==> config.mk <==
export PLATFORM = ihp-sg13g2
export DESIGN_NAME = fsm_supervisor
export DESIGN_NICKNAME = d
export VERILOG_FILES = /design/src/rtl/fsm_sup_pkg.sv /design/src/rtl/fsm_sup_decode.sv /design/src/rtl/fsm_supervisor.sv
export SDC_FILE = /design/constraint.sdc
export NUM_CORES = 1
export LEC_CHECK = 0
export BUFFER_PORTS_ARGS = -buffer_cell sg13g2_buf_2
export CAP_MARGIN = 5
export CORE_MARGIN = 30
export CORE_UTILIZATION = 57
export CTS_BUF_LIST = sg13g2_buf_8
export CTS_CLUSTER_SIZE = 4
export DETAILED_ROUTE_END_ITERATION = 10
export HOLD_SLACK_MARGIN = 0.08
export PLACE_DENSITY = 0.8
export RECOVER_POWER = 100
export SLEW_MARGIN = 20
export SYNTH_ARGS = -nofsm -noshare
export SYNTH_HDL_FRONTEND = slang
export SYNTH_SLANG_ARGS = --single-unit
==> constraint.sdc <==
create_clock -name clk -period 1.39 [get_ports clk]
set_clock_uncertainty 0.15 [all_clocks]
set_input_delay 0.0695 -clock clk [delete_from_list [all_inputs] [get_ports clk]]
set_output_delay 0.0695 -clock clk [all_outputs]
set_load 0.005 [all_outputs]
==> src/rtl/fsm_sup_pkg.sv <==
// Shared codes for the controller supervisor: phase and cause encodings,
// supervisor states and the upstream controller's legal output patterns.
package fsm_sup_pkg;

  typedef enum logic [2:0] {
    PH_IDLE    = 3'd0,
    PH_S1      = 3'd1,
    PH_S2      = 3'd2,
    PH_S3      = 3'd3,
    PH_ERROR   = 3'd4,
    PH_ILLEGAL = 3'd7
  } phase_e;

  typedef enum logic [1:0] {
    CAUSE_NONE    = 2'b00,
    CAUSE_RUN     = 2'b01,
    CAUSE_PATTERN = 2'b10,
    CAUSE_TRANS   = 2'b11
  } cause_e;

  typedef enum logic [1:0] {
    SUP_MON   = 2'd0,
    SUP_ALARM = 2'd1,
    SUP_FLUSH = 2'd2
  } sup_state_e;

  // Patterns are {err, n_o1, o2, o3, o4}
  localparam logic [4:0] PAT_IDLE  = 5'b01000;
  localparam logic [4:0] PAT_S1    = 5'b00100;
  localparam logic [4:0] PAT_S2    = 5'b01110;
  localparam logic [4:0] PAT_S3    = 5'b01001;
  localparam logic [4:0] PAT_ERROR = 5'b11000;

  localparam logic [3:0] RUN_MAX = 4'd15;

endpackage

==> src/rtl/fsm_sup_decode.sv <==
// Combinational pattern decode and legal-transition table for the
// supervised five-state controller.
module fsm_sup_decode
  import fsm_sup_pkg::*;
(
  input  logic [4:0] pat_i,
  input  phase_e     prev_i,
  output phase_e     cur_o,
  output logic       trans_ok_o
);

  // Map the raw output pattern onto a phase code
  always_comb begin
    cur_o = PH_ILLEGAL;
    case (pat_i)
      PAT_IDLE:  cur_o = PH_IDLE;
      PAT_S1:    cur_o = PH_S1;
      PAT_S2:    cur_o = PH_S2;
      PAT_S3:    cur_o = PH_S3;
      PAT_ERROR: cur_o = PH_ERROR;
      default:   cur_o = PH_ILLEGAL;
    endcase
  end

  // Allowed successors of each phase; anything touching ILLEGAL is rejected
  always_comb begin
    trans_ok_o = 1'b0;
    case (prev_i)
      PH_IDLE:  trans_ok_o = (cur_o inside {PH_IDLE, PH_S1, PH_S2, PH_ERROR});
      PH_S1:    trans_ok_o = (cur_o inside {PH_S1, PH_S2, PH_S3, PH_ERROR});
      PH_S2:    trans_ok_o = (cur_o inside {PH_S2, PH_S3, PH_ERROR});
      PH_S3:    trans_ok_o = (cur_o inside {PH_S3, PH_IDLE, PH_ERROR});
      PH_ERROR: trans_ok_o = (cur_o inside {PH_ERROR, PH_IDLE});
      default:  trans_ok_o = 1'b0;
    endcase
  end

endmodule

==> src/rtl/fsm_supervisor.sv <==
// Supervisor for an upstream five-state controller: samples its outputs,
// counts error episodes, raises alarms and requests a controller reset.
module fsm_supervisor
  import fsm_sup_pkg::*;
#(
  parameter int unsigned ERR_LIMIT = 4,
  parameter int unsigned CNT_W     = 8
) (
  input  logic             clk,
  input  logic             rst,
  input  logic             err,
  input  logic             n_o1,
  input  logic             o2,
  input  logic             o3,
  input  logic             o4,
  input  logic             ack,
  input  logic             clr,
  output logic [2:0]       phase,
  output logic             phase_valid,
  output logic [CNT_W-1:0] err_episodes,
  output logic             alarm,
  output logic [1:0]       alarm_cause,
  output logic             ctrl_rst_n
);

  localparam logic [3:0]       RUN_LIMIT = 4'(ERR_LIMIT);
  localparam logic [CNT_W-1:0] CNT_MAX   = {CNT_W{1'b1}};
  localparam logic [CNT_W-1:0] CNT_ONE   = {{(CNT_W-1){1'b0}}, 1'b1};

  logic [4:0]       pat_d, pat_q;
  phase_e           cur_phase, prev_d, prev_q;
  logic             trans_ok;
  logic             valid_d, valid_q, prev_valid_d, prev_valid_q;
  logic [3:0]       run_d, run_q;
  logic [CNT_W-1:0] cnt_d, cnt_q;
  sup_state_e       state_d, state_q;
  logic             flush_cnt_d, flush_cnt_q;
  cause_e           cause_d, cause_q;
  logic             alarm_d, alarm_q, ctrl_rst_n_d, ctrl_rst_n_q;
  logic             ill_pat, ill_trans, run_hit, entry;

  assign pat_d = {err, n_o1, o2, o3, o4};

  fsm_sup_decode u_decode (
    .pat_i      (pat_q),
    .prev_i     (prev_q),
    .cur_o      (cur_phase),
    .trans_ok_o (trans_ok)
  );

  // Per-sample bookkeeping; only samples flagged valid feed the checks
  always_comb begin
    run_d        = 4'd0;
    prev_d       = PH_IDLE;
    prev_valid_d = valid_q;
    entry        = 1'b0;
    cnt_d        = cnt_q;
    if (valid_q) begin
      prev_d = cur_phase;
      entry  = (cur_phase == PH_ERROR) && (prev_q != PH_ERROR);
      if (cur_phase == PH_ERROR) begin
        run_d = (run_q == RUN_MAX) ? RUN_MAX : run_q + 4'd1;
      end else begin
        run_d = 4'd0;
      end
    end else begin
      prev_d = PH_IDLE;
      run_d  = 4'd0;
    end
    if (clr) begin
      cnt_d = {CNT_W{1'b0}};
    end else if (entry && (cnt_q != CNT_MAX)) begin
      cnt_d = cnt_q + CNT_ONE;
    end else begin
      cnt_d = cnt_q;
    end
    ill_pat   = valid_q && (cur_phase == PH_ILLEGAL);
    ill_trans = valid_q && prev_valid_q && !trans_ok;
    run_hit   = valid_q && (run_d >= RUN_LIMIT);
  end

  // Supervisor next state, alarm cause and registered output values
  always_comb begin
    state_d     = state_q;
    flush_cnt_d = flush_cnt_q;
    cause_d     = cause_q;
    case (state_q)
      SUP_MON: begin
        if (ill_pat) begin
          state_d = SUP_ALARM;
          cause_d = CAUSE_PATTERN;
        end else if (ill_trans) begin
          state_d = SUP_ALARM;
          cause_d = CAUSE_TRANS;
        end else if (run_hit) begin
          state_d = SUP_ALARM;
          cause_d = CAUSE_RUN;
        end else begin
          state_d = SUP_MON;
        end
      end
      SUP_ALARM: begin
        if (ack) begin
          state_d     = SUP_FLUSH;
          flush_cnt_d = 1'b0;
          cause_d     = CAUSE_NONE;
        end else begin
          state_d = SUP_ALARM;
        end
      end
      SUP_FLUSH: begin
        cause_d = CAUSE_NONE;
        if (flush_cnt_q) begin
          state_d     = SUP_MON;
          flush_cnt_d = 1'b0;
        end else begin
          flush_cnt_d = 1'b1;
        end
      end
      default: begin
        state_d     = SUP_MON;
        flush_cnt_d = 1'b0;
        cause_d     = CAUSE_NONE;
      end
    endcase
    // The sample taken on the edge leaving FLUSH is still discarded
    valid_d      = (state_q != SUP_FLUSH) && (state_d != SUP_FLUSH);
    alarm_d      = (state_d == SUP_ALARM);
    ctrl_rst_n_d = (state_d != SUP_FLUSH);
  end

  // State and output registers
  always_ff @(posedge clk or negedge rst) begin
    if (!rst) begin
      pat_q        <= PAT_IDLE;
      prev_q       <= PH_IDLE;
      valid_q      <= 1'b0;
      prev_valid_q <= 1'b0;
      run_q        <= 4'd0;
      cnt_q        <= {CNT_W{1'b0}};
      state_q      <= SUP_MON;
      flush_cnt_q  <= 1'b0;
      cause_q      <= CAUSE_NONE;
      alarm_q      <= 1'b0;
      ctrl_rst_n_q <= 1'b1;
    end else begin
      pat_q        <= pat_d;
      prev_q       <= prev_d;
      valid_q      <= valid_d;
      prev_valid_q <= prev_valid_d;
      run_q        <= run_d;
      cnt_q        <= cnt_d;
      state_q      <= state_d;
      flush_cnt_q  <= flush_cnt_d;
      cause_q      <= cause_d;
      alarm_q      <= alarm_d;
      ctrl_rst_n_q <= ctrl_rst_n_d;
    end
  end

  assign phase        = cur_phase;
  assign phase_valid  = valid_q;
  assign err_episodes = cnt_q;
  assign alarm        = alarm_q;
  assign alarm_cause  = cause_q;
  assign ctrl_rst_n   = ctrl_rst_n_q;

endmodule

=== After elaboration in Yosys (flattened, before gate mapping) ===
Index checks and enable logic that the tools add are counted.

* Bits in registers: 29

* Reductions and logical operators: 19
* Eq/ne operators: 24
* Bitwise logic cells: 1
* Mux-type cells: 23
* Magnitude comparators: 1
* Add/subtract/negate cells: 2

{| class="wikitable"
|+ Operators with widths
! kind !! number
|-
| $mux 8 || 2
|-
| $eq 5x4->1 const B || 3
|-
| $pmux 3 s5 || 1
|-
| $eq 3x2->1 const B || 4
|-
| $mux 2 || 6
|-
| $mux 4 || 3
|-
| $eq 3x3->1 const B || 3
|-
| $add 8x1->8 const B || 1
|-
| $ne 8x8->1 const B || 1
|-
| $reduce_bool 4->1 || 2
|-
| $logic_and 1x1->1 || 7
|-
| $eq 3x1->1 const B || 2
|-
| $logic_not 3->1 || 2
|-
| $mux 1 || 6
|-
| $ne 2x2->1 const B || 3
|-
| $pmux 2 s3 || 1
|-
| $reduce_bool 3->1 || 2
|-
| $eq 5x3->1 const B || 1
|-
| $eq 5x5->1 const B || 1
|-
| $pmux 1 s5 || 1
|-
| $add 4x1->4 const B || 1
|-
| $eq 2x1->1 const B || 2
|-
| $eq 4x4->1 const B || 1
|-
| $ge 4x3->1 const B || 1
|-
| other kinds (11) || 13
|}

=== Logic depth before layout (Yosys ltp) ===
Gate-level depths: netlist of run 1.

* Depth in word-level cells: 13
* Mapped depth: 7
* Mapped depth without buffers: 5

=== By module ===
Synthesis of run 1 repeated with hierarchy kept, for this count alone.

* Cells, all modules: 152
* Area, all modules: 2551.0 um2

{| class="wikitable"
|+ By module, submodules not included
! module !! area an instance (um2) !! seq. area each (um2) !! times used !! cells an instance
|-
| fsm_supervisor || 2177.3 || 1371.7 || 1 || 114
|-
| fsm_sup_decode || 373.7 || 0.0 || 1 || 38
|}

=== Worst setup path before layout of run 1 ===
OpenSTA, ideal clock, no wires.

* Path kind: reg2reg
* Start point: reg pat_q[0]
* End point: reg cnt_q[2] (netlist: err_episodes[2])
* Data arrival time: 940 ps
* Slack: 181 ps
* Stages on the path, launching flop included: 8
* Library setup time: 119 ps
* Cells stage by stage: dfrbpq_1 -> buf_8 -> nor2_2 -> nand4_1 -> buf_4 -> nor4_2 -> xnor2_1 -> nor2_1

* Longest elaborated chain between the ends: 7
* Elaborated cells on any way between the ends: 11
* Classes of those cells: eq/ne (6); mux (2); reduce/logical (3)

{| class="wikitable"
|+ RTL lines
! what !! RTL line !! source
|-
| start, declared || fsm_supervisor.sv:30 || <nowiki>logic [4:0] pat_d, pat_q;</nowiki>
|-
| start signal, assigned || fsm_supervisor.sv:147 || <nowiki>pat_q <= pat_d;</nowiki>
|-
| $eq 5x5->1 (tied with other cells) || fsm_sup_decode.sv:15 || <nowiki>case (pat_i)</nowiki>
|-
| $pmux 3 s5 * || fsm_sup_decode.sv:15 ||
|-
| $eq 3x3->1 * || fsm_supervisor.sv:60 || <nowiki>entry = (cur_phase == PH_ERROR) && (prev_q != PH_ERROR);</nowiki>
|-
| $logic_and 1x1->1 * || fsm_supervisor.sv:60 ||
|-
| $mux 1 * || fsm_supervisor.sv:58 || <nowiki>if (valid_q) begin</nowiki>
|-
| $logic_and 1x1->1 * || fsm_supervisor.sv:72 || <nowiki>end else if (entry && (cnt_q != CNT_MAX)) begin</nowiki>
|-
| $reduce_bool 2->1 (no source line) * || n/a ||
|-
| end signal, assigned || fsm_supervisor.sv:140 || <nowiki>cnt_q <= {CNT_W{1'b0}};</nowiki>
|-
| end signal, assigned || fsm_supervisor.sv:152 || <nowiki>cnt_q <= cnt_d;</nowiki>
|-
| end, declared || fsm_supervisor.sv:35 || <nowiki>logic [CNT_W-1:0] cnt_d, cnt_q;</nowiki>
|}

Every way passes the cells marked *; elsewhere a longest branch is shown, timed or not.
A chain may end at the register's enable or synchronous reset.

=== Final worst setup path of run 1 ===
* Start point: reg pat_q[2]
* End point: reg cause_q[1] (netlist: alarm_cause[1])

* Longest elaborated chain between the ends: 10
* Elaborated cells on any way between the ends: 30
* Classes of those cells: order compare (1); eq/ne (11); mux (7); reduce/logical (11)

{| class="wikitable"
|+ RTL lines
! what !! RTL line !! source
|-
| $eq 5x5->1 (tied with other cells) || fsm_sup_decode.sv:15 ||
|-
| $pmux 3 s5 * || fsm_sup_decode.sv:15 ||
|-
| parallel branches: the longest is 8 deep, another holds $ge 4x3->1 || n/a ||
|-
| end signal, assigned || fsm_supervisor.sv:155 || <nowiki>cause_q <= cause_d;</nowiki>
|-
| end, declared || fsm_supervisor.sv:38 || <nowiki>cause_e cause_d, cause_q;</nowiki>
|}

Every way passes the cells marked *.

==> results of run 1 <==
layout make-up:
type | count | area share [%]
clock buffer | 5 | 3.888
timing repair buffer | 44 | 13.58
inverter | 11 | 1.974
sequential | 28 | 45.22
multi-input combinational | 104 | 35.35
through the flow:
| stage | area [um2] | util (%) | hold WS (ns) |
|---|---|---|---|
| after floorplan | 2553 | - | -0.04827 |
| after global placement | 2780 | 65.30 | 0.01039 |
| after detailed placement | 2780 | 65.30 | 0.01090 |
| after CTS | 3028 | 71.14 | 0.1610 |
| after global routing | 3034 | 71.27 | 0.1723 |
| final | 3034 | 71.27 | 0.1579 |
flip-flops by register name (all words and copies together) (netlist names):
signal,count
prev_q,3
pat_q,5
prev_valid_q,1
run_q,4
ctrl_rst_n,1
phase_valid,1
alarm,1
alarm_cause,2
state_q,1
err_episodes,8
flush_cnt_q,1
layer usage:
layer	vias up	track usage [%]	part of all wire (%)
Metal1	625	-	-
Metal4	0	0	1.6
Metal3	24	6.616	44
Metal2	565	11.30	55
Metal5	-	0	0
power by group through the flow:
stage	clock network [W]	registers [W]	logic [W]
3_3_place_gp	0	0.00135	0.000295
4_1_cts	0.000450	0.00135	0.000320
3_5_place_dp	0	0.00136	0.000303
2_1_floorplan	0	0.00134	0.000189
5_1_grt	0.000468	0.00136	0.000348
6_report	0.000439	0.00135	0.000309
kinds of logic after synthesis:
kind of cell              synth area share (%)
AOI/OAI and AO/OA                        9.594
xor gates and xnor gates                 3.980
buffers and inverters                    5.117
DFF                                      53.73
and+or+nand+nor                          27.58
critical path: cells and delay by family (launching register included):
family | cells | cell delay (ns)
AOI/OAI and AO/OA | 2 | 0.18
buffers and inverters | 2 | 0.27
and+or+nand+nor | 3 | 0.38
DFF | 1 | 0.23
worst max-delay path by stage:
| stage | depth (start not counted) | endpoint | startpoint | slack, ns |
|---|---|---|---|---|
| global placement | 6 | err_episodes[3] | pat_q[2] | 0.08 |
| CTS | 6 | err_episodes[3] | pat_q[3] | 0.03 |
| floorplan | 7 | err_episodes[2] | pat_q[0] | 0.18 |
| finish | 7 | alarm_cause[1] | pat_q[2] | 0.02 |
| global route | 7 | alarm_cause[1] | pat_q[2] | -0.05 |
| detailed placement | 6 | err_episodes[5] | pat_q[3] | 0.03 |
placed cells by master (no fill, tap or decap), types with 6 or more instances in the layout:
| cell | instances |
|---|---|
| nand2_1 | 8 |
| nand2b_1 | 6 |
| buf_2 | 11 |
| nor3_1 | 6 |
| and2_1 | 7 |
| dlygate4sd3_1 | 8 |
| nor2b_1 | 6 |
| xnor2_1 | 6 |
| nor2_1 | 17 |
| buf_1 | 25 |
| a21oi_1 | 10 |
| dfrbpq_1 | 28 |
| inv_1 | 11 |
repair_timing:
item / 4_1_cts / 5_1_grt
hold buffers: 8 / 0
setup buffers: 0 / 1
endpoints found under the hold margin: 23 / 0
resized for setup: 0 / 5
endpoints found under the setup margin: 0 / 10
==> flow_metrics.env, run 1 <==
export IMPL_status="completed"
export IMPL_worstPathRequired_ns=1.24
export IMPL_cts_sinks=28
export IMPL_p_int_w=0.001685
export IMPL_io_pins=25
export IMPL_grt_setup_unrepaired="yes"
export IMPL_clockBufferDepth=2
export IMPL_fp_dieW_um=126.9
export IMPL_yosysTopAreaCell="dfrbpq_1"
export IMPL_hp_class="reg -> reg"
export IMPL_die_area_um2=16110
export IMPL_drive_above_1_share_pct=12.50
export IMPL_yosysMostFrequentCell="dfrbpq_1"
export IMPL_vdd_drop_max_mv=9.033
export IMPL_yosysWarningCount=1
export IMPL_gp_congestion=0.5107
export IMPL_num_fill_cells=201
export IMPL_synthFlopType="dfrbpq_1"
export IMPL_netlist_top_cells_count="dfrbpq_1, nor2_1, inv_1, a21oi_1, nand2_1"
export IMPL_multi_input_area_um2=1072
export IMPL_die_h_um=126.9
export IMPL_rr_endpoint="alarm_cause[1]"
export IMPL_fin_cells=192
export IMPL_r2r_start="pat_q[2]"
export IMPL_core_area_um2=4257
export IMPL_start_kind="flip-flop"
export IMPL_min_period_ns=1.366
export IMPL_crit_path_end_kind="flip-flop"
export IMPL_cts_tree="built"
export IMPL_tightestPinTransition_ns=0.2310
export IMPL_finalPower_w=0.002095
export IMPL_grtUsageTotal_pct=4.348
export IMPL_rows=17
export IMPL_cts_root_buf="buf_8"
export IMPL_syn_nets=156
export IMPL_holdPathEnd="flush_cnt_q"
export IMPL_leakage_nw=94.10
export IMPL_p_switching_w=0.0004099
export IMPL_worstPathMaxFanout=7
export IMPL_timing_final_hold_violations=0
export IMPL_cp_slowest_stage_delay_ns=0.23
export IMPL_min_path_cells=2
export IMPL_ys_types=28
export IMPL_timing_critical_path_arrival_ns=1.22
export IMPL_vias_per_cell=6.323
export IMPL_syn_inst=147
export IMPL_yosys_top_cells_area="dfrbpq_1, nor2_1, a21oi_1"
export IMPL_ant_nets=0
export IMPL_slew_viol_final=0
export IMPL_io_buffers=24
export IMPL_seq_area_um2=1372
export IMPL_syn_area_um2=2553
export IMPL_rr_worst_depth=7
export IMPL_num_antenna_cells=0
export IMPL_cts_buffers=5
export IMPL_final_setup_worst_slack_ns=0.02362
export IMPL_h_tree_depth=2
export IMPL_ys_seq_area_share_pct=53.73
export IMPL_setup_viol=0
export IMPL_p_per_area_nw_per_um2=690.4
export IMPL_yosys_register_bits=28
export IMPL_fin_tns_setup_ns=0
export IMPL_path_clk_slew_ns=0.03
export IMPL_avgSynthCellArea_um2=17.37
export IMPL_routedWlPerCell_um=25.58
export IMPL_relSlewSlack_pct=90.79
export IMPL_dp_cells=178
export IMPL_path_cells="nor2_1 > nand4_1 > buf_1 > buf_2 > nand2b_1 > a21oi_1 > a221oi_1"
export IMPL_drv_fanout=0
export IMPL_clock_latency_ns=0.14
export IMPL_drc=0
export IMPL_worstHoldStart="flush_cnt_q"
export IMPL_grt_max_degree=9
export IMPL_clock_fmax_mhz=731.9
export IMPL_critPathKind="reg -> reg"
export IMPL_dp_worst_setup_slack_ns=0.03271
export IMPL_grt_ovfl_total=0
export IMPL_switching_share_pct=19.57
export IMPL_drt_total_wl_um=4911
export IMPL_p_seq_share_pct=64.3
export IMPL_synth_top_area_share_pct=53.73
export IMPL_start_util_pct=59.97
export IMPL_area_delta_synth_final_pct=18.83
export IMPL_tap_cells=0
export IMPL_nNetsFinal=203
export IMPL_grt_pass1_wl_um=7610
export IMPL_metal4WireLength_um=80
export IMPL_power_frac_comb_pct=14.8
export IMPL_drt_initial_drc_count=129
export IMPL_maxCapViolations=0
export IMPL_cp_slowest_cell="dfrbpq_1"
export IMPL_antenna_found_initial=0
export IMPL_reg2reg_slack_ns=0.02
export IMPL_power_frac_clock_pct=21.0
export IMPL_dr_wl_metal3_um=2146
export IMPL_grt_pass1_vias=1218
export IMPL_dp_hpwl_um=3691
export IMPL_first_pass_iters=4
export IMPL_wl_metal2_um=2684
export IMPL_vias=1214
export IMPL_finalCritPeriodShare_pct=98.30
(Power assumes the default switching activity.)
==> inputs of run 2 (changes only) <==
Settings changed: SYNTH_HIERARCHICAL set to 1.
==> run 2 against run 1 <==
Net effect: wire length is 3.1% higher; first-iteration DRC count is 43% lower; critical endpoint is now err_episodes[6]; worst setup slack worse by 0.11 ns; clock power is 4.8% higher; critical path depth is 3 higher; the run now ends with negative setup slack unresolved; clock-buffer cell count stayed put; critical path type unchanged; via count is 6.9% higher; hold slack worse by 0.043 ns; sequential share of layout area is 3.1 points lower; largest cell class unchanged.
==> flow_metrics.env, run 2 <==
export IMPL_p_switching_w=0.0004494
export IMPL_syn_area_um2=2551
export IMPL_yosysMostFrequentCell="dfrbpq_1"
export IMPL_synthFlopType="dfrbpq_1"
export IMPL_final_setup_worst_slack_ns=-0.08283
export IMPL_synth_xor_xnor_area_share_pct=3.983
export IMPL_mostFrequentLayoutCell="buf_1"
export IMPL_h_tree_depth=2
export IMPL_dr_wl_metal3_um=2011
export IMPL_clockBufferDepth=2
export IMPL_drive_above_1_share_pct=16.90
export IMPL_final_cell_mix="buf_1, dfrbpq_1, nor2_1, inv_1"
export IMPL_timing_final_hold_violations=0
export IMPL_drv_fanout=0
export IMPL_top_layer="Metal4"
export IMPL_routedWlPerCell_um=23.76
export IMPL_ant_nets=0
export IMPL_vias=1298
export IMPL_antenna_found_initial=0
export IMPL_clock_latency_ns=0.14
export IMPL_synth_compound_area_share_pct=10.17
export IMPL_die_h_um=126.9
export IMPL_drt_initial_drc_count=74
export IMPL_path_cells="inv_2 > xnor2_1 > a22oi_1 > or2_1 > and2_2 > nand2_2 > buf_8 > nor4_2 > and3_1 > nor3_1"
export IMPL_grt_ovfl_total=0
export IMPL_p_int_w=0.001727
export IMPL_clock_fmax_mhz=679.0
export IMPL_area_delta_synth_final_pct=27.74
export IMPL_drt_total_wl_um=5061
export IMPL_min_period_ns=1.473
export IMPL_netlist_top_cells_count="dfrbpq_1, nor2_1, a21oi_1, nand2_1"
export IMPL_cts_sinks=28
export IMPL_wl_metal2_um=2835
export IMPL_ys_seq_area_share_pct=53.77
export IMPL_power_frac_comb_pct=16.5
export IMPL_num_fill_cells=183
export IMPL_finalCritPeriodShare_pct=106.0
export IMPL_gp_congestion=0.4944
export IMPL_avgSynthCellArea_um2=16.78
export IMPL_hp_class="reg -> reg"
export IMPL_synthMuxAreaShare_pct=0
export IMPL_synthSimpleGateAreaFrac_pct=28.45
export IMPL_crit_path_end_kind="flip-flop"
export IMPL_grtUsageTotal_pct=4.399
export IMPL_relSlewSlack_pct=85.78
export IMPL_io_pins=25
export IMPL_switching_share_pct=20.65
export IMPL_synth_top_area_share_pct=53.77
export IMPL_path_buf_inv=2
export IMPL_vias_per_cell=6.094
export IMPL_path_clk_slew_ns=0.03
export IMPL_first_pass_iters=4
export IMPL_fin_util_pct=76.56
export IMPL_dp_hpwl_um=3741
export IMPL_fin_tns_setup_ns=-0.3910
export IMPL_cts_tree="built"
export IMPL_leakage_nw=82.72
export IMPL_num_antenna_cells=0
export IMPL_tightestPinTransition_ns=0.3565
export IMPL_slew_viol_final=0
export IMPL_p_seq_share_pct=62.4
export IMPL_critPathKind="reg -> reg"
export IMPL_maxCapViolations=0
export IMPL_syn_inst=152
export IMPL_grt_max_degree=9
export IMPL_fp_dieW_um=126.9
export IMPL_largest_reg_flops=8
export IMPL_yosysWarningCount=4
export IMPL_yosys_top_cells_area="dfrbpq_1, nor2_1, xnor2_1"
export IMPL_cts_root_buf="buf_8"
export IMPL_die_area_um2=16100
export IMPL_setup_viol=9
export IMPL_worstPathRequired_ns=1.27
export IMPL_power_frac_clock_pct=21.1
export IMPL_nNetsFinal=221
export IMPL_drc=0
export IMPL_start_kind="flip-flop"
export IMPL_yosysTopAreaCell="dfrbpq_1"
export IMPL_synth_comb_area_leader="simple AND/OR/NAND/NOR gates"
export IMPL_worstPathMaxFanout=5
export IMPL_grt_setup_unrepaired="yes"
export IMPL_rows=17
export IMPL_failed_checks="negative setup slack"
export IMPL_tap_cells=0
export IMPL_cp_slowest_cell="dfrbpq_1"
export IMPL_p_per_area_nw_per_um2=668.0
export IMPL_status="finished with violations"
export IMPL_syn_nets=161
export IMPL_io_buffers=24
export IMPL_grt_pass1_wl_um=7948
export IMPL_ys_types=27
export IMPL_yosys_register_bits=28
export IMPL_grt_pass1_vias=1330
export IMPL_cp_slowest_stage_delay_ns=0.19
export IMPL_core_area_um2=4257
export IMPL_timing_critical_path_arrival_ns=1.35
export IMPL_cts_buffers=5
export IMPL_metal4WireLength_um=215
export IMPL_worst_path_dominant_cell_family="simple AND/OR/NAND/NOR gates"
export IMPL_start_util_pct=59.93
export IMPL_vdd_drop_max_mv=4.047
==> run 2: cell count changes after synthesis, moves of 3 or more <==
cell      before  now
nand2_1        8   11
and2_1         7    4
o21ai_1        5    8
nand4_1        4    1
a221oi_1       5    1
nor4_2         3    0
nor3_1         7    4
nand3_1        3   10
nor4_1         3    6
==> run 2: metal layers <==
metal	track usage, %	vias up
Metal3	6.281	44
Metal2	11.71	588
Metal4	0.2588	0
Metal1	-	666
Metal5	0	-
==> run 2: kinds of logic after synthesis <==
family / Yosys count
compound gates: 26
simple gates: 79
flops: 28
buf+inv: 12
xor+xnor: 7
==> run 2: repair_timing <==
action,CTS,global route
hold buffers,7,1
pin swaps,8,16
resized for setup,11,3
hold endpoints to repair,20,8
setup endpoints to repair,11,12
setup buffers,7,0
==> run 2: final timing paths <==
path / from / end / slack, ns / depth (start not counted)
worst max-delay path: pat_q[3] / err_episodes[6] / -0.08 / 10
worst min-delay path: phase_valid / prev_valid_q / 0.12 / 0
worst max register to register: pat_q[3] / err_episodes[6] / -0.08 / 10
worst min register to register: phase_valid / prev_valid_q / 0.12 / 0
max in group asynchronous: rst / run_q[0] / 0.42 / 3
min in group asynchronous: rst / err_episodes[4] / 0.40 / 2
==> run 2: stage by stage <==
step | hold WS, ns | cells | power [W] | setup WS, ns | area (um2)
after floorplan | -0.04837 | 152 | 0.001562 | -0.06813 | 2605
after global placement | 0.01079 | 193 | 0.001690 | -0.01375 | 2918
after detailed placement | 0.01102 | 193 | 0.001703 | -0.1141 | 2918
after CTS | -0.05296 | 214 | 0.002190 | -0.05752 | 3280
after global routing | 0.1291 | 213 | 0.002271 | -0.1351 | 3259
final | 0.1151 | 213 | 0.002177 | -0.08283 | 3259
==> run 2: power by group through the flow <==
stage | combinational [W] | sequential (W) | clock (W)
finish | 0.000358 | 0.00136 | 0.000460
global route | 0.000407 | 0.00137 | 0.000491
CTS | 0.000362 | 0.00136 | 0.000469
detailed placement | 0.000335 | 0.00137 | 0
global placement | 0.000325 | 0.00136 | 0
floorplan | 0.000212 | 0.00135 | 0
==> run 2: cell type report <==
| type | instances | area, um2 | share of cell area (%) |
|---|---|---|---|
| flip-flops and latches | 28 | 1374 | 42.15 |
| multi-input cells | 112 | 1170 | 35.91 |
| clock inverters | 3 | 16.33 | 0.5011 |
| clock buffers | 5 | 117.9 | 3.619 |
| inverters | 10 | 56.25 | 1.726 |
| repair buffers | 55 | 524.4 | 16.09 |
==> inputs of run 3 (changes only) <==
Settings changed: CELL_PAD_IN_SITES_DETAIL_PLACEMENT set to 1, CELL_PAD_IN_SITES_GLOBAL_PLACEMENT set to 2, CORE_ASPECT_RATIO set to 1.75, CORE_UTILIZATION 57 to 34, PLACE_DENSITY 0.8 to 0.75.
Clock period 1.39 ns to 1.2 ns, I/O delays scaled along.
==> run 3 against run 2 <==
Net effect: the flow finishes with violations (negative hold slack, negative setup slack); non-clock buffer count up 13; register-to-register slack got worse by 0.17 ns; combinational power is 39% higher; hold slack got worse by 0.17 ns; via count fell by 0.15%; global-route usage is 0.49 points lower; die area up 36%; worst setup slack got worse by 0.17 ns; sequential power is 15% higher; clock power increased by 16%.
==> flow_metrics.env, run 3 (synthesis gave the netlist of run 2 again) <==
export IMPL_status="finished with violations"
export IMPL_failed_checks="negative hold slack, negative setup slack"
export IMPL_largest_reg_flops=8
export IMPL_slew_viol_final=0
export IMPL_cts_buffers=5
export IMPL_start_util_pct=34.72
export IMPL_critPathKind="reg -> reg"
export IMPL_nNetsFinal=234
export IMPL_grt_pass1_vias=1345
export IMPL_holdPathEnd="err_episodes[7]"
export IMPL_worstPathRequired_ns=1.08
export IMPL_clock_fmax_mhz=688.1
export IMPL_r2r_start="pat_q[2]"
export IMPL_relSlewSlack_pct=85.47
export IMPL_final_cell_mix="buf_1, dfrbpq_1, buf_2, nor2_1, inv_1"
export IMPL_num_fill_cells=542
export IMPL_start_kind="flip-flop"
export IMPL_dp_worst_setup_slack_ns=-0.2631
export IMPL_grt_ovfl_total=0
export IMPL_drt_total_wl_um=5943
export IMPL_h_tree_depth=2
export IMPL_die_area_um2=21910
export IMPL_drv_fanout=0
export IMPL_grt_max_degree=9
export IMPL_wl_metal2_um=3794
export IMPL_drt_initial_drc_count=45
export IMPL_grt_setup_unrepaired="yes"
export IMPL_min_path_cells=2
export IMPL_rows=30
export IMPL_vias=1296
export IMPL_drive_above_1_share_pct=21.68
export IMPL_timing_final_hold_violations=8
export IMPL_drc=0
export IMPL_reg2reg_slack_ns=-0.25
export IMPL_io_pins=25
export IMPL_metal4WireLength_um=29
export IMPL_first_pass_iters=4
export IMPL_rr_worst_depth=9
export IMPL_grt_pass1_wl_um=9403
export IMPL_fp_dieW_um=125.5
export IMPL_hold_slack_ns=-0.05100
export IMPL_leakage_nw=238.5
export IMPL_tightestPinTransition_ns=0.3644
export IMPL_timing_critical_path_arrival_ns=1.33
export IMPL_grtUsageTotal_pct=3.911
export IMPL_vias_per_cell=5.735
export IMPL_p_per_area_nw_per_um2=767.0
export IMPL_num_antenna_cells=0
export IMPL_tap_cells=0
export IMPL_seq_area_um2=1375
export IMPL_worstHoldStart="clr"
export IMPL_path_clk_slew_ns=0.03
export IMPL_clock_latency_ns=0.14
export IMPL_min_period_ns=1.453
export IMPL_antenna_found_initial=0
export IMPL_maxCapViolations=0
export IMPL_core_area_um2=7348
export IMPL_area_delta_synth_final_pct=32.72
export IMPL_routedWlPerCell_um=26.30
export IMPL_worstPathMaxFanout=5
export IMPL_mostFrequentLayoutCell="buf_1"
export IMPL_dr_wl_metal3_um=2119
export IMPL_cts_sinks=28
export IMPL_finalPower_w=0.002597
export IMPL_cts_root_buf="buf_8"
export IMPL_vdd_drop_max_mv=3.908
export IMPL_final_setup_worst_slack_ns=-0.2533
export IMPL_ant_nets=0
export IMPL_hp_class="in -> reg"
export IMPL_setup_viol=15
export IMPL_gp_congestion=0.5055
export IMPL_rr_endpoint="err_episodes[6]"
export IMPL_clockBufferDepth=2
export IMPL_cts_hold_buf=7
export IMPL_multi_input_area_um2=1199
export IMPL_io_buffers=24
export IMPL_finalCritPeriodShare_pct=121.1
export IMPL_crit_path_end_kind="flip-flop"
export IMPL_die_h_um=174.6
export IMPL_dp_hpwl_um=4740
export IMPL_cts_tree="built"
## run 3: changes by cell type in the layout (fill, tap and decap cells not counted), sizes merged
cell         delta
buf            +14
dlygate4sd3     -1
## run 3: repair_timing
action	CTS	global route
pin swaps	17	18
setup buffers	12	3
endpoints found under the hold margin	24	8
gates resized for setup	15	9
endpoints found under the setup margin	15	18
## run 3: worst max path at each step
stage	slack, ns	startpoint	end
final	-0.25	pat_q[2]	err_episodes[6]
after global routing	-0.35	pat_q[3]	err_episodes[6]
after CTS	-0.25	pat_q[2]	err_episodes[6]
after detailed placement	-0.26	pat_q[3]	alarm_cause[1]
after global placement	-0.24	pat_q[3]	alarm_cause[1]
after floorplan	-0.26	pat_q[2]	err_episodes[1]
## run 3: layout make-up
cell class	count	area share, %
clock buffers	5	3.483
clock inverters	3	0.4823
inverters	10	1.661
multi-input cells	112	35.42
flip-flops and latches	28	40.62
repair buffers	68	18.33
## run 3: worst max-delay path, cell delays in order, from the launching register on
cell and delay, ns:
dfrbpq_2 0.20, nor2b_2 0.14, a21o_1 0.12, nand3b_1 0.09
nor2_1 0.09, nand2_2 0.10, buf_1 0.10, nor4_2 0.14
and3_1 0.17, nor3_1 0.04
## run 3: per-stage QoR
stage	std cells	util (%)	instance area [um2]	hold WS [ns]	TNS, ns
after global routing	226	46.07	3386	-0.05073	-3.735
after detailed placement	205	41.14	3023	0.002694	-2.732
final	226	46.07	3386	-0.05100	-2.403
after global placement	205	41.14	3023	0.002582	-2.266
after CTS	231	46.84	3442	-0.05003	-2.637
after floorplan	152	-	2605	-0.05787	-2.328
## run 3: layer usage
metal   part of all wire [%]  track usage [%]
Metal2                    64            11.60
Metal3                    36            4.832
Metal4                  0.49                0
Metal5                     0                0
## run 3: where the power goes
group / switching, W / internal (W) / total (W)
Sequential: 0.0000909 / 0.00148 / 0.00157
Combinational: 0.000259 / 0.000238 / 0.000496
Clock: 0.000219 / 0.000316 / 0.000534
Total: 0.000568 / 0.00203 / 0.00260
